$ cat src/rtl/gpu_vga_pkg.sv
// Shared GPU-to-VGA definitions: pixel width, default raster geometry,
// the span record and the pixel streamer's decision states.
package gpu_vga_pkg;

  localparam int PIX_W        = 6;
  localparam int DEF_H_ACTIVE = 640;
  localparam int DEF_V_ACTIVE = 480;
  localparam int DEF_X_W      = 10;

  typedef struct packed {
    logic [DEF_X_W-1:0] x0;
    logic [DEF_X_W-1:0] x1;
    logic [PIX_W-1:0]   color;
    logic               last;
  } span_t;

  typedef enum logic [1:0] {
    ST_RUN    = 2'd0,
    ST_CLOSED = 2'd1,
    ST_FLUSH  = 2'd2
  } state_t;

endpackage

$ cat src/rtl/span_fifo.sv
// Synchronous FIFO for packed span records; show-ahead read of the head entry.
// A push into a full FIFO is accepted when a pop happens in the same cycle.
module span_fifo #(
  parameter int W     = 27,
  parameter int DEPTH = 2
) (
  input  logic         i_clk,
  input  logic         i_rst,
  input  logic         i_push,
  input  logic [W-1:0] i_data,
  input  logic         i_pop,
  output logic [W-1:0] o_data,
  output logic         o_full,
  output logic         o_empty
);

  localparam int AW = $clog2(DEPTH);

  logic [W-1:0]  r_mem [DEPTH];
  logic [AW-1:0] r_wr;
  logic [AW-1:0] r_rd;
  logic [AW:0]   r_count;
  logic          w_push;
  logic          w_pop;

  assign o_full  = (r_count == (AW+1)'(DEPTH));
  assign o_empty = (r_count == '0);
  assign w_pop   = i_pop & !o_empty;
  assign w_push  = i_push & (!o_full | w_pop);
  assign o_data  = r_mem[r_rd];

  // NOTE: storage is left unreset; the count alone decides which entries are meaningful.
  always_ff @(posedge i_clk) begin
    if (w_push) r_mem[r_wr] <= i_data;
  end

  always_ff @(posedge i_clk or posedge i_rst) begin
    if (i_rst) begin
      r_wr    <= '0;
      r_rd    <= '0;
      r_count <= '0;
    end else begin
      if (w_push) r_wr <= r_wr + AW'(1);
      if (w_pop)  r_rd <= r_rd + AW'(1);
      case ({w_push, w_pop})
        2'b10:   r_count <= r_count + (AW+1)'(1);
        2'b01:   r_count <= r_count - (AW+1)'(1);
        default: r_count <= r_count;
      endcase
    end
  end

endmodule

$ cat src/rtl/span_pixel_streamer.sv
// Expands per-line colour spans into a raster-ordered pixel stream with a
// valid/ready output register, background fill and line/frame done pulses.
module span_pixel_streamer
  import gpu_vga_pkg::*;
#(
  parameter int H_ACTIVE   = DEF_H_ACTIVE,
  parameter int V_ACTIVE   = DEF_V_ACTIVE,
  parameter int X_W        = DEF_X_W,
  parameter int FIFO_DEPTH = 2
) (
  input  logic             clk_20,
  input  logic             reset,
  input  logic [PIX_W-1:0] bg_color,
  input  logic             span_valid,
  output logic             span_ready,
  input  logic [X_W-1:0]   span_x0,
  input  logic [X_W-1:0]   span_x1,
  input  logic [PIX_W-1:0] span_color,
  input  logic             span_last,
  input  logic             vga_ready_in,
  output logic             vga_data_valid_out,
  output logic [PIX_W-1:0] vga_data_out,
  output logic             line_done,
  output logic             frame_done
);

  localparam int             Y_W    = $clog2(V_ACTIVE);
  localparam logic [X_W-1:0] X_LAST = X_W'(H_ACTIVE - 1);
  localparam logic [Y_W-1:0] Y_LAST = Y_W'(V_ACTIVE - 1);

  typedef struct packed {
    logic [X_W-1:0]   x0;
    logic [X_W-1:0]   x1;
    logic [PIX_W-1:0] color;
    logic             last;
  } span_lt;

  span_lt           w_push_span;
  span_lt           w_head;
  logic             w_full;
  logic             w_empty;
  logic             w_push;
  logic             w_pop;
  logic             w_load;
  logic             w_accept;
  logic             w_emit;
  logic             w_eol_x;
  logic [X_W-1:0]   w_x1_eff;
  logic [PIX_W-1:0] w_pix;
  state_t           w_state_nxt;

  state_t           r_state;
  logic [X_W-1:0]   r_x;
  logic [Y_W-1:0]   r_y;
  logic             r_valid;
  logic [PIX_W-1:0] r_data;
  logic             r_eol;
  logic             r_eof;
  logic             r_line_done;
  logic             r_frame_done;

  assign span_ready  = !w_full;
  assign w_push      = span_valid & !w_full;
  assign w_push_span = '{x0: span_x0, x1: span_x1, color: span_color, last: span_last};

  span_fifo #(
    .W     ($bits(span_lt)),
    .DEPTH (FIFO_DEPTH)
  ) u_span_fifo (
    .i_clk   (clk_20),
    .i_rst   (reset),
    .i_push  (w_push),
    .i_data  (w_push_span),
    .i_pop   (w_pop),
    .o_data  (w_head),
    .o_full  (w_full),
    .o_empty (w_empty)
  );

  assign w_load   = !r_valid | vga_ready_in;
  assign w_accept = r_valid & vga_ready_in;
  assign w_eol_x  = (r_x == X_LAST);
  // Spans running past the visible line end are clipped to its last pixel.
  assign w_x1_eff = (w_head.x1 > X_LAST) ? X_LAST : w_head.x1;

  always_comb begin
    // NOTE: every signal written here gets a default first so no latch is inferred.
    w_state_nxt = r_state;
    w_pop       = 1'b0;
    w_emit      = 1'b0;
    w_pix       = bg_color;
    case (r_state)
      ST_FLUSH: begin
        if (!w_empty) begin
          w_pop = 1'b1;
          if (w_head.last) w_state_nxt = ST_RUN;
        end
      end
      ST_CLOSED: w_emit = w_load;
      ST_RUN: begin
        if (w_load && !w_empty) begin
          if ((w_head.x0 > w_head.x1) || (w_x1_eff < r_x)) begin
            w_pop = 1'b1;
            if (w_head.last) w_state_nxt = ST_CLOSED;
          end else if (r_x < w_head.x0) begin
            w_emit = 1'b1;
          end else begin
            w_emit = 1'b1;
            w_pix  = w_head.color;
            if (r_x == w_x1_eff) begin
              w_pop = 1'b1;
              if (w_head.last) w_state_nxt = ST_CLOSED;
            end
          end
        end
      end
      default: w_state_nxt = ST_RUN;
    endcase
    // Ending a line whose last span was never consumed leaves its leftovers to flush.
    if (w_emit && w_eol_x) begin
      w_state_nxt = ((r_state == ST_CLOSED) || (w_pop && w_head.last)) ? ST_RUN : ST_FLUSH;
    end
  end

  always_ff @(posedge clk_20 or posedge reset) begin
    if (reset) begin
      r_state      <= ST_RUN;
      r_x          <= '0;
      r_y          <= '0;
      r_valid      <= 1'b0;
      r_data       <= '0;
      r_eol        <= 1'b0;
      r_eof        <= 1'b0;
      r_line_done  <= 1'b0;
      r_frame_done <= 1'b0;
    end else begin
      r_state      <= w_state_nxt;
      r_line_done  <= w_accept & r_eol;
      r_frame_done <= w_accept & r_eof;
      if (w_load) begin
        r_valid <= w_emit;
        if (w_emit) begin
          r_data <= w_pix;
          r_eol  <= w_eol_x;
          r_eof  <= w_eol_x && (r_y == Y_LAST);
        end
      end
      if (w_emit) begin
        if (w_eol_x) begin
          r_x <= '0;
          r_y <= (r_y == Y_LAST) ? '0 : r_y + Y_W'(1);
        end else begin
          r_x <= r_x + X_W'(1);
        end
      end
    end
  end

  assign vga_data_valid_out = r_valid;
  assign vga_data_out       = r_data;
  assign line_done          = r_line_done;
  assign frame_done         = r_frame_done;

endmodule

$ cat config.mk
export PLATFORM = ihp-sg13g2
export DESIGN_NAME = span_pixel_streamer
export DESIGN_NICKNAME = d
export VERILOG_FILES = /design/src/rtl/gpu_vga_pkg.sv /design/src/rtl/span_fifo.sv /design/src/rtl/span_pixel_streamer.sv
export SDC_FILE = /design/constraint.sdc
export NUM_CORES = 1
export LEC_CHECK = 0
export BUFFER_PORTS_ARGS = -buffer_cell sg13g2_buf_2
export CELL_PAD_IN_SITES_DETAIL_PLACEMENT = 1
export CELL_PAD_IN_SITES_GLOBAL_PLACEMENT = 2
export CORE_UTILIZATION = 35
export DETAILED_ROUTE_END_ITERATION = 8
export PLACE_DENSITY_LB_ADDON = 0.1
export REMOVE_ABC_BUFFERS = 1
export SLEW_MARGIN = 10
export SYNTH_ARGS = -nofsm -noshare
export SYNTH_HDL_FRONTEND = slang
export SYNTH_SLANG_ARGS = --single-unit
$ cat constraint.sdc
create_clock -name clk_20 -period 4.41 [get_ports clk_20]
set_input_delay 0 -clock clk_20 [delete_from_list [all_inputs] [get_ports clk_20]]
set_output_delay 0 -clock clk_20 [all_outputs]
set_load 0.05 [all_outputs]
**After elaboration in Yosys (flattened, before gate mapping)**

Memories as Yosys holds them, arrays and structs flattened.
Index checks and enable logic that the tools add are counted.

- Add/sub/neg operators: 6
- Order comparisons: 4
- Eq/ne operators: 14
- Mux-type cells: 29
- Bitwise operators: 8
- Reductions and logical operators: 15

Operator list:

| kind | count |
|---|---|
| $mux W6 | 4 |
| $lt A10 B10 Y1 | 2 |
| $mux W10 | 2 |
| $mux W2 | 9 |
| $add A10 B1 Y10 const B | 1 |
| $eq A10 B10 Y1 | 1 |
| $eq A10 B10 Y1 const B | 1 |
| $gt A10 B10 Y1 | 1 |
| $gt A10 B10 Y1 const B | 1 |
| $add A9 B1 Y9 const B | 1 |
| $eq A9 B9 Y1 const B | 1 |
| $mux W1 | 9 |
| $mux W9 | 1 |
| $ne A3 B3 Y1 const B | 3 |
| $ne A4 B4 Y1 const B | 2 |
| $and A1 B1 Y1 | 6 |
| $eq A2 B2 Y1 const B | 3 |
| $pmux W2 S3 | 1 |
| $reduce_and A6 Y1 | 1 |
| $eq A2 B1 Y1 const B | 2 |
| $logic_and A1 B1 Y1 | 4 |
| $logic_not A2 Y1 | 2 |
| $pmux W1 S2 | 2 |
| $pmux W2 S2 | 1 |
| 9 further kinds | 15 |

- Bits in registers: 36
- RAM bits: 54
- Output and inout port bits: 10
- Logic and storage cells: 89
- Memories kept: 1

Memory list:

| name | words | bits a word | rd ports | clocked after Yosys merged registers in | wr ports | RTL line | text |
|---|---|---|---|---|---|---|---|
| u_span_fifo.r_mem | 2 | 27 | 1 | 0 | 1 | span_fifo.sv:19 | `logic [W-1:0] r_mem [DEPTH];` |

**Logic depth before layout (Yosys ltp)**

An unclocked memory read counts as a cell.

- Depth after elaboration: 14
- Gate-level depth with buffers: 13
- Mapped depth without buffers: 9

**Hierarchy**

Synthesis repeated with hierarchy kept, for this count alone.

- Cell total of the unflattened synthesis: 474
- Area, all modules: 9010.0 µm²

Modules (own cells, without submodules):

| module | times used | cells each | area each (µm²) |
|---|---|---|---|
| span_fifo | 1 | 172 | 4820.8 |
| span_pixel_streamer | 1 | 302 | 4189.2 |

**Worst setup path after synthesis**

OpenSTA, ideal clock, no wires.

- Path kind: reg-to-reg
- Start: mem u_span_fifo.r_mem[1][15]
- End: reg r_state[1]
- Library setup time: 139 ps
- Data arrival time: 1610 ps
- Setup slack: 2661 ps
- Stages on the path, launching flop included: 13
- Path buffers: 3
- Period minus slack after synthesis: 1749 ps
- Path through: dfrbpq_1 > buf_8 > or2_1 > a22oi_1 > buf_8 > nand2_2 > a221oi_1 > a221oi_1 > nor4_2 > a21o_2 > buf_8 > nand3_1 > a221oi_1

- Cells in the longest elaborated chain, start to end: 13
- Elaborated cells on any way between the ends: 30
- Those cells by class: order compare (3); eq/ne (7); mux (14); reduce/logical (5); memory (1)

RTL lines:

| element | RTL line | text |
|---|---|---|
| start: declaration | span_fifo.sv:19 |  |
| $mem_v2 Z2 W27 (*) | n/a |  |
| parallel branches: the longest is 12 deep, another holds $gt A10 B10 Y1 | n/a |  |
| end signal: assignment | span_pixel_streamer.sv:137 | `r_state <= w_state_nxt;` |
| end: declaration | span_pixel_streamer.sv:52 | `state_t r_state;` |

Every way passes the cells marked *. The select of a mux whose other input is x is not followed.
A chain may end at the register's enable or synchronous reset.

**Final worst setup path**

- Start: reg u_span_fifo.r_rd
- End: reg r_data[2] (netlist: vga_data_out[2])

- Cells in the longest elaborated chain, start to end: 9
- Elaborated cells on any way between the ends: 15
- Those cells by class: order compare (4); mux (8); reduce/logical (2); memory (1)

RTL lines:

| element | RTL line | text |
|---|---|---|
| start: declaration | span_fifo.sv:21 | `logic [AW-1:0] r_rd;` |
| start signal: assignment | span_fifo.sv:44 | `if (w_pop) r_rd <= r_rd + AW'(1);` |
| $mem_v2 Z2 W27 (*) | n/a |  |
| $gt A10 B10 Y1 | span_pixel_streamer.sv:84 | `assign w_x1_eff = (w_head.x1 > X_LAST) ? X_LAST : w_head.x1;` |
| $mux W10 | span_pixel_streamer.sv:84 |  |
| $lt A10 B10 Y1 | span_pixel_streamer.sv:102 | `if ((w_head.x0 > w_head.x1) \|\| (w_x1_eff < r_x)) begin` |
| $logic_or A1 B1 Y1 | span_pixel_streamer.sv:102 |  |
| $mux W1 | span_pixel_streamer.sv:102 |  |
| $mux W1 | span_pixel_streamer.sv:101 | `if (w_load && !w_empty) begin` |
| $pmux W1 S2 | span_pixel_streamer.sv:92 | `case (r_state)` |
| $reduce_and A2 Y1 (no line) | n/a |  |
| end signal: assignment | span_pixel_streamer.sv:143 | `r_data <= w_pix;` |
| end: declaration | span_pixel_streamer.sv:56 | `logic [PIX_W-1:0] r_data;` |

Mark *: on every way between the ends. The rest lies on a longest branch, timed or not.

==> key figures <==
Run status
  – Outcome: complete, but fails checks
  – Failing checks: fanout limit

Layout
  – Nets@finish: 704
  – Inserted Diodes: 0
  – Fin util: 44.01%
  – Fraction of layout cells with a size suffix above 1: 10.28%
  – Area growth from synthesis to layout: 21.22%

Timing
  – Clk_skew: 0.002967 ns
  – Setup Total Neg Slack: 0 ns
  – Max Freq: 383.0 MHz
  – Final Hold Vio Count: 0
  – Final period util: 59.21%
  – Final setup violation count: 0
  – Slew @ Worst Pin: 0.5366 ns
  – Fin worst setup slack: 1.799 ns
  – Max-fanout violation count: 1
  – Minimum clock period: 2.611 ns
  – RSZ-0062 raised after global routing: no
  – Worst slew margin: 78.60%
  – Slew Viols, Final: 0

Global routing
  – GRT overflow: 0
  – GRT Resource Usage Total: 6.484%
  – Largest net degree at the start of global routing: 17
  – First-pass GRT wire length: 29,300 um
  – Initial antenna violation count: 0
  – Vias in the first global route: 4,393

Pwr
  – Max IR drop VDD: 10.37 mV
  – P_int: 0.002735 W
  – Leakage: 927.2 nW
  – Clock Power Share: 20.8%
  – PwrDens: 338.7 nW/um^2
  – Sw frac: 29.14%
  – Comb pwr share: 33.9%
  – Sw Pwr: 0.001125 W
  – Seq pwr share: 45.3%
  – Design Power: 0.003861 W

Drt
  – DRC: 0
  – DR vias: 3,997
  – DRT Pass-1 Iters: 6
  – Detail Route Antenna Nets: 0
  – Wire length per cell: 27.33 um
  – Vias/cell: 5.957
  – Routed wire length: 18,340 um
  – DR iter-0 viols: 128

Placed design
  – Input/output buffers: 46
  – Gpl congestion: 0.4812
  – HPWL Detailed: 14,450 um
  – Setup Slack @ Placement: 1.738 ns

Setup path
  – Slowest-stage cell, CP: nand4_1
  – Worst path cell trace: buf_1, buf_1, buf_1, mux2_1, and2_1, a21o_1, a221oi_1, nor3_1, o21ai_1, nand4_1, mux2_1, mux2_1
  – Reg2reg setup slack: 1.80 ns
  – Crit Reg-Reg Startpoint: u_span_fifo.r_rd$_DFFE_PP0P_
  – Crit path depth: 12
  – Crit. End Element: flip-flop
  – Setup CP Type: reg -> reg
  – Worst setup SP type: flip-flop
  – Crit path required time: 4.59 ns
  – Reg2Reg Depth: 12
  – Top Family by Delay on Critical Path: simple AND/OR/NAND/NOR gates
  – CP peak stage delay: 0.49 ns
  – RR Endpoint: vga_data_out[2]$_DFFE_PP0P_
  – Worst path arrival time: 2.79 ns
  – Crit path launch: u_span_fifo.r_rd$_DFFE_PP0P_
  – CP Capture Point: vga_data_out[2]$_DFFE_PP0P_
  – WP buf/inv: 3
  – Crit Path Max Fanout: 8

Yosys
  – Yosys reg bits: 90
  – Post-Synthesis Cells: 518
  – Yosys warnings: 1
  – Sequential fraction of the synthesis area: 46.88%
  – Netlist Area Pre-Place: 9406 sq um
  – Main synth FF type: dfrbpq_1
  – Syn_area_per_cell: 18.16 sq um
  – Synth cell types: 36

Clocking
  – Worst skew pair latency: 0.30 ns
  – Root buffer cell: buf_8
  – # clock sinks: 90
  – CTS tree: built
  – Clock slew at reported path FFs: 0.03 ns
  – Post-CTS setup buffer count: 0
  – Cts bufs inserted: 17
  – H-tree depth: 4
  – # hold bufs at CTS: 36
  – Clk buf depth: 2
  – Post-CTS sizing: 0

Die
  – Starting density of the core: 36.30%
  – Die H: 198.9 um
  – DIE AREA: 39,570 sq um
  – Tapcells: 0
  – Core area: 25,910 sq um
  – Number of core rows: 42
  – Die Width: 198.9 um
  – Io pins: 47

Hold path
  – Hold Crit Class: in -> reg

Flow run
  – Max_cap viols: 0
-- sequential cells by signal, summed over array words and instances, names as in the netlist --
register             flops
r_eof                    1
r_state                  2
vga_data_out             6
frame_done               1
vga_data_valid_out       1
r_y                      9
u_span_fifo.r_count      2
u_span_fifo.r_rd         1
u_span_fifo.r_wr         1
u_span_fifo.r_mem       54
line_done                1
r_x                     10
r_eol                    1
-- cell usage in the layout, fill, tap and decap left out --
cell,instances
and2_1,12
buf_1,27
nand3_1,14
nand4_1,6
or3_1,3
mux2_2,1
xnor2_1,21
or2_1,6
a21o_1,9
nor3_1,12
a21oi_2,2
nor4_1,10
nor2_1,33
mux4_1,1
and3_1,7
nor4_2,1
buf_8,1
dfrbpq_1,90
nand2b_1,15
a221oi_1,10
dlygate4sd3_1,36
nand3b_1,7
a22oi_1,15
and4_1,1
nor2b_1,11
buf_2,46
a21o_2,1
inv_1,33
tiehi,54
xor2_1,9
buf_16,16
nand2_1,27
or4_1,3
a21oi_1,11
nand2_2,1
mux2_1,86
o21ai_1,33
-- layer usage --
layer / wire length, um / GRT usage, % / up-vias
Metal1: - / - / 2147
Metal2: 10260 / 16.30 / 1825
Metal3: 7956 / 10.25 / 25
Metal4: 117 / 0 / 0
Metal5: 0 / 0 / -
-- per-stage QoR --
stage                     std cells  hold slack (ns)  instance area (sq um)
after floorplan                 539          0.09557                   9419
after global placement          612           0.1727                  10030
after detailed placement        612           0.1806                  10030
after CTS                       671           0.2312                  11400
after global routing            671           0.2376                  11400
final                           671           0.2531                  11400
-- layout make-up --
cell class	instances	area (sq um)
repair buffers	109	1201
fillers	1722	14510
tie cells	54	391.9
flip-flops and latches	90	4409
clock inverters	6	32.66
inverters	27	147.0
clock buffers	17	749.3
multi-input cells	368	4471
-- cell usage after synthesis, types with 14 or more instances --
cell,n,area share [%]
xnor2_1,21,3.2
a22oi_1,15,1.7
buf_1,15,1.2
inv_1,27,1.6
nor2_1,33,2.5
nand2_1,27,2.1
dfrbpq_1,90,47
nand3_1,14,1.4
o21ai_1,33,3.2
mux2_1,86,17
nand2b_1,15,1.4
-- power groups by stage --
stage | Clock, W | Combinational, W | Sequential (W)
after floorplan | 0 | 0.000952 | 0.00176
after global placement | 0 | 0.00129 | 0.00176
after detailed placement | 0 | 0.00131 | 0.00177
after CTS | 0.000821 | 0.00133 | 0.00176
after global routing | 0.000852 | 0.00146 | 0.00180
final | 0.000802 | 0.00131 | 0.00175
-- tightest hold or removal path, delay by kind of cell --
family / cells / cell delay (ns)
compound gates: 1 / 0.04
simple gates: 1 / 0.03
buf+inv: 2 / 0.44
-- worst min-delay path by stage --
| stage | cells after the start | to | startpoint | slack [ns] |
|---|---|---|---|---|
| 2_1_floorplan | 2 | u_span_fifo.r_mem[0][17]$_DFFE_PP_ | span_x0[0] | 0.1 |
| 3_3_place_gp | 3 | u_span_fifo.r_mem[0][18]$_DFFE_PP_ | span_x0[1] | 0.17 |
| 3_5_place_dp | 3 | u_span_fifo.r_mem[0][17]$_DFFE_PP_ | span_x0[0] | 0.18 |
| 4_1_cts | 3 | line_done$_DFF_PP0_ | vga_ready_in | 0.23 |
| 5_1_grt | 3 | u_span_fifo.r_mem[0][16]$_DFFE_PP_ | span_x1[9] | 0.24 |
| 6_report | 4 | u_span_fifo.r_mem[0][17]$_DFFE_PP_ | span_x0[0] | 0.25 |
-- cell families (layout without fill, tap and decap cells) --
kind of cell    after synthesis  in the layout  synth area share (%)
flops                        90             90                 46.88
other cells                   1             54               0.07717
mux                          88             88                 17.21
xor+xnor                     30             30                 4.630
simple gates                169            169                 16.49
compound gates               81             81                 9.196
buf+inv                      59            159                 5.517
Power figures use the tool's default switching activity.
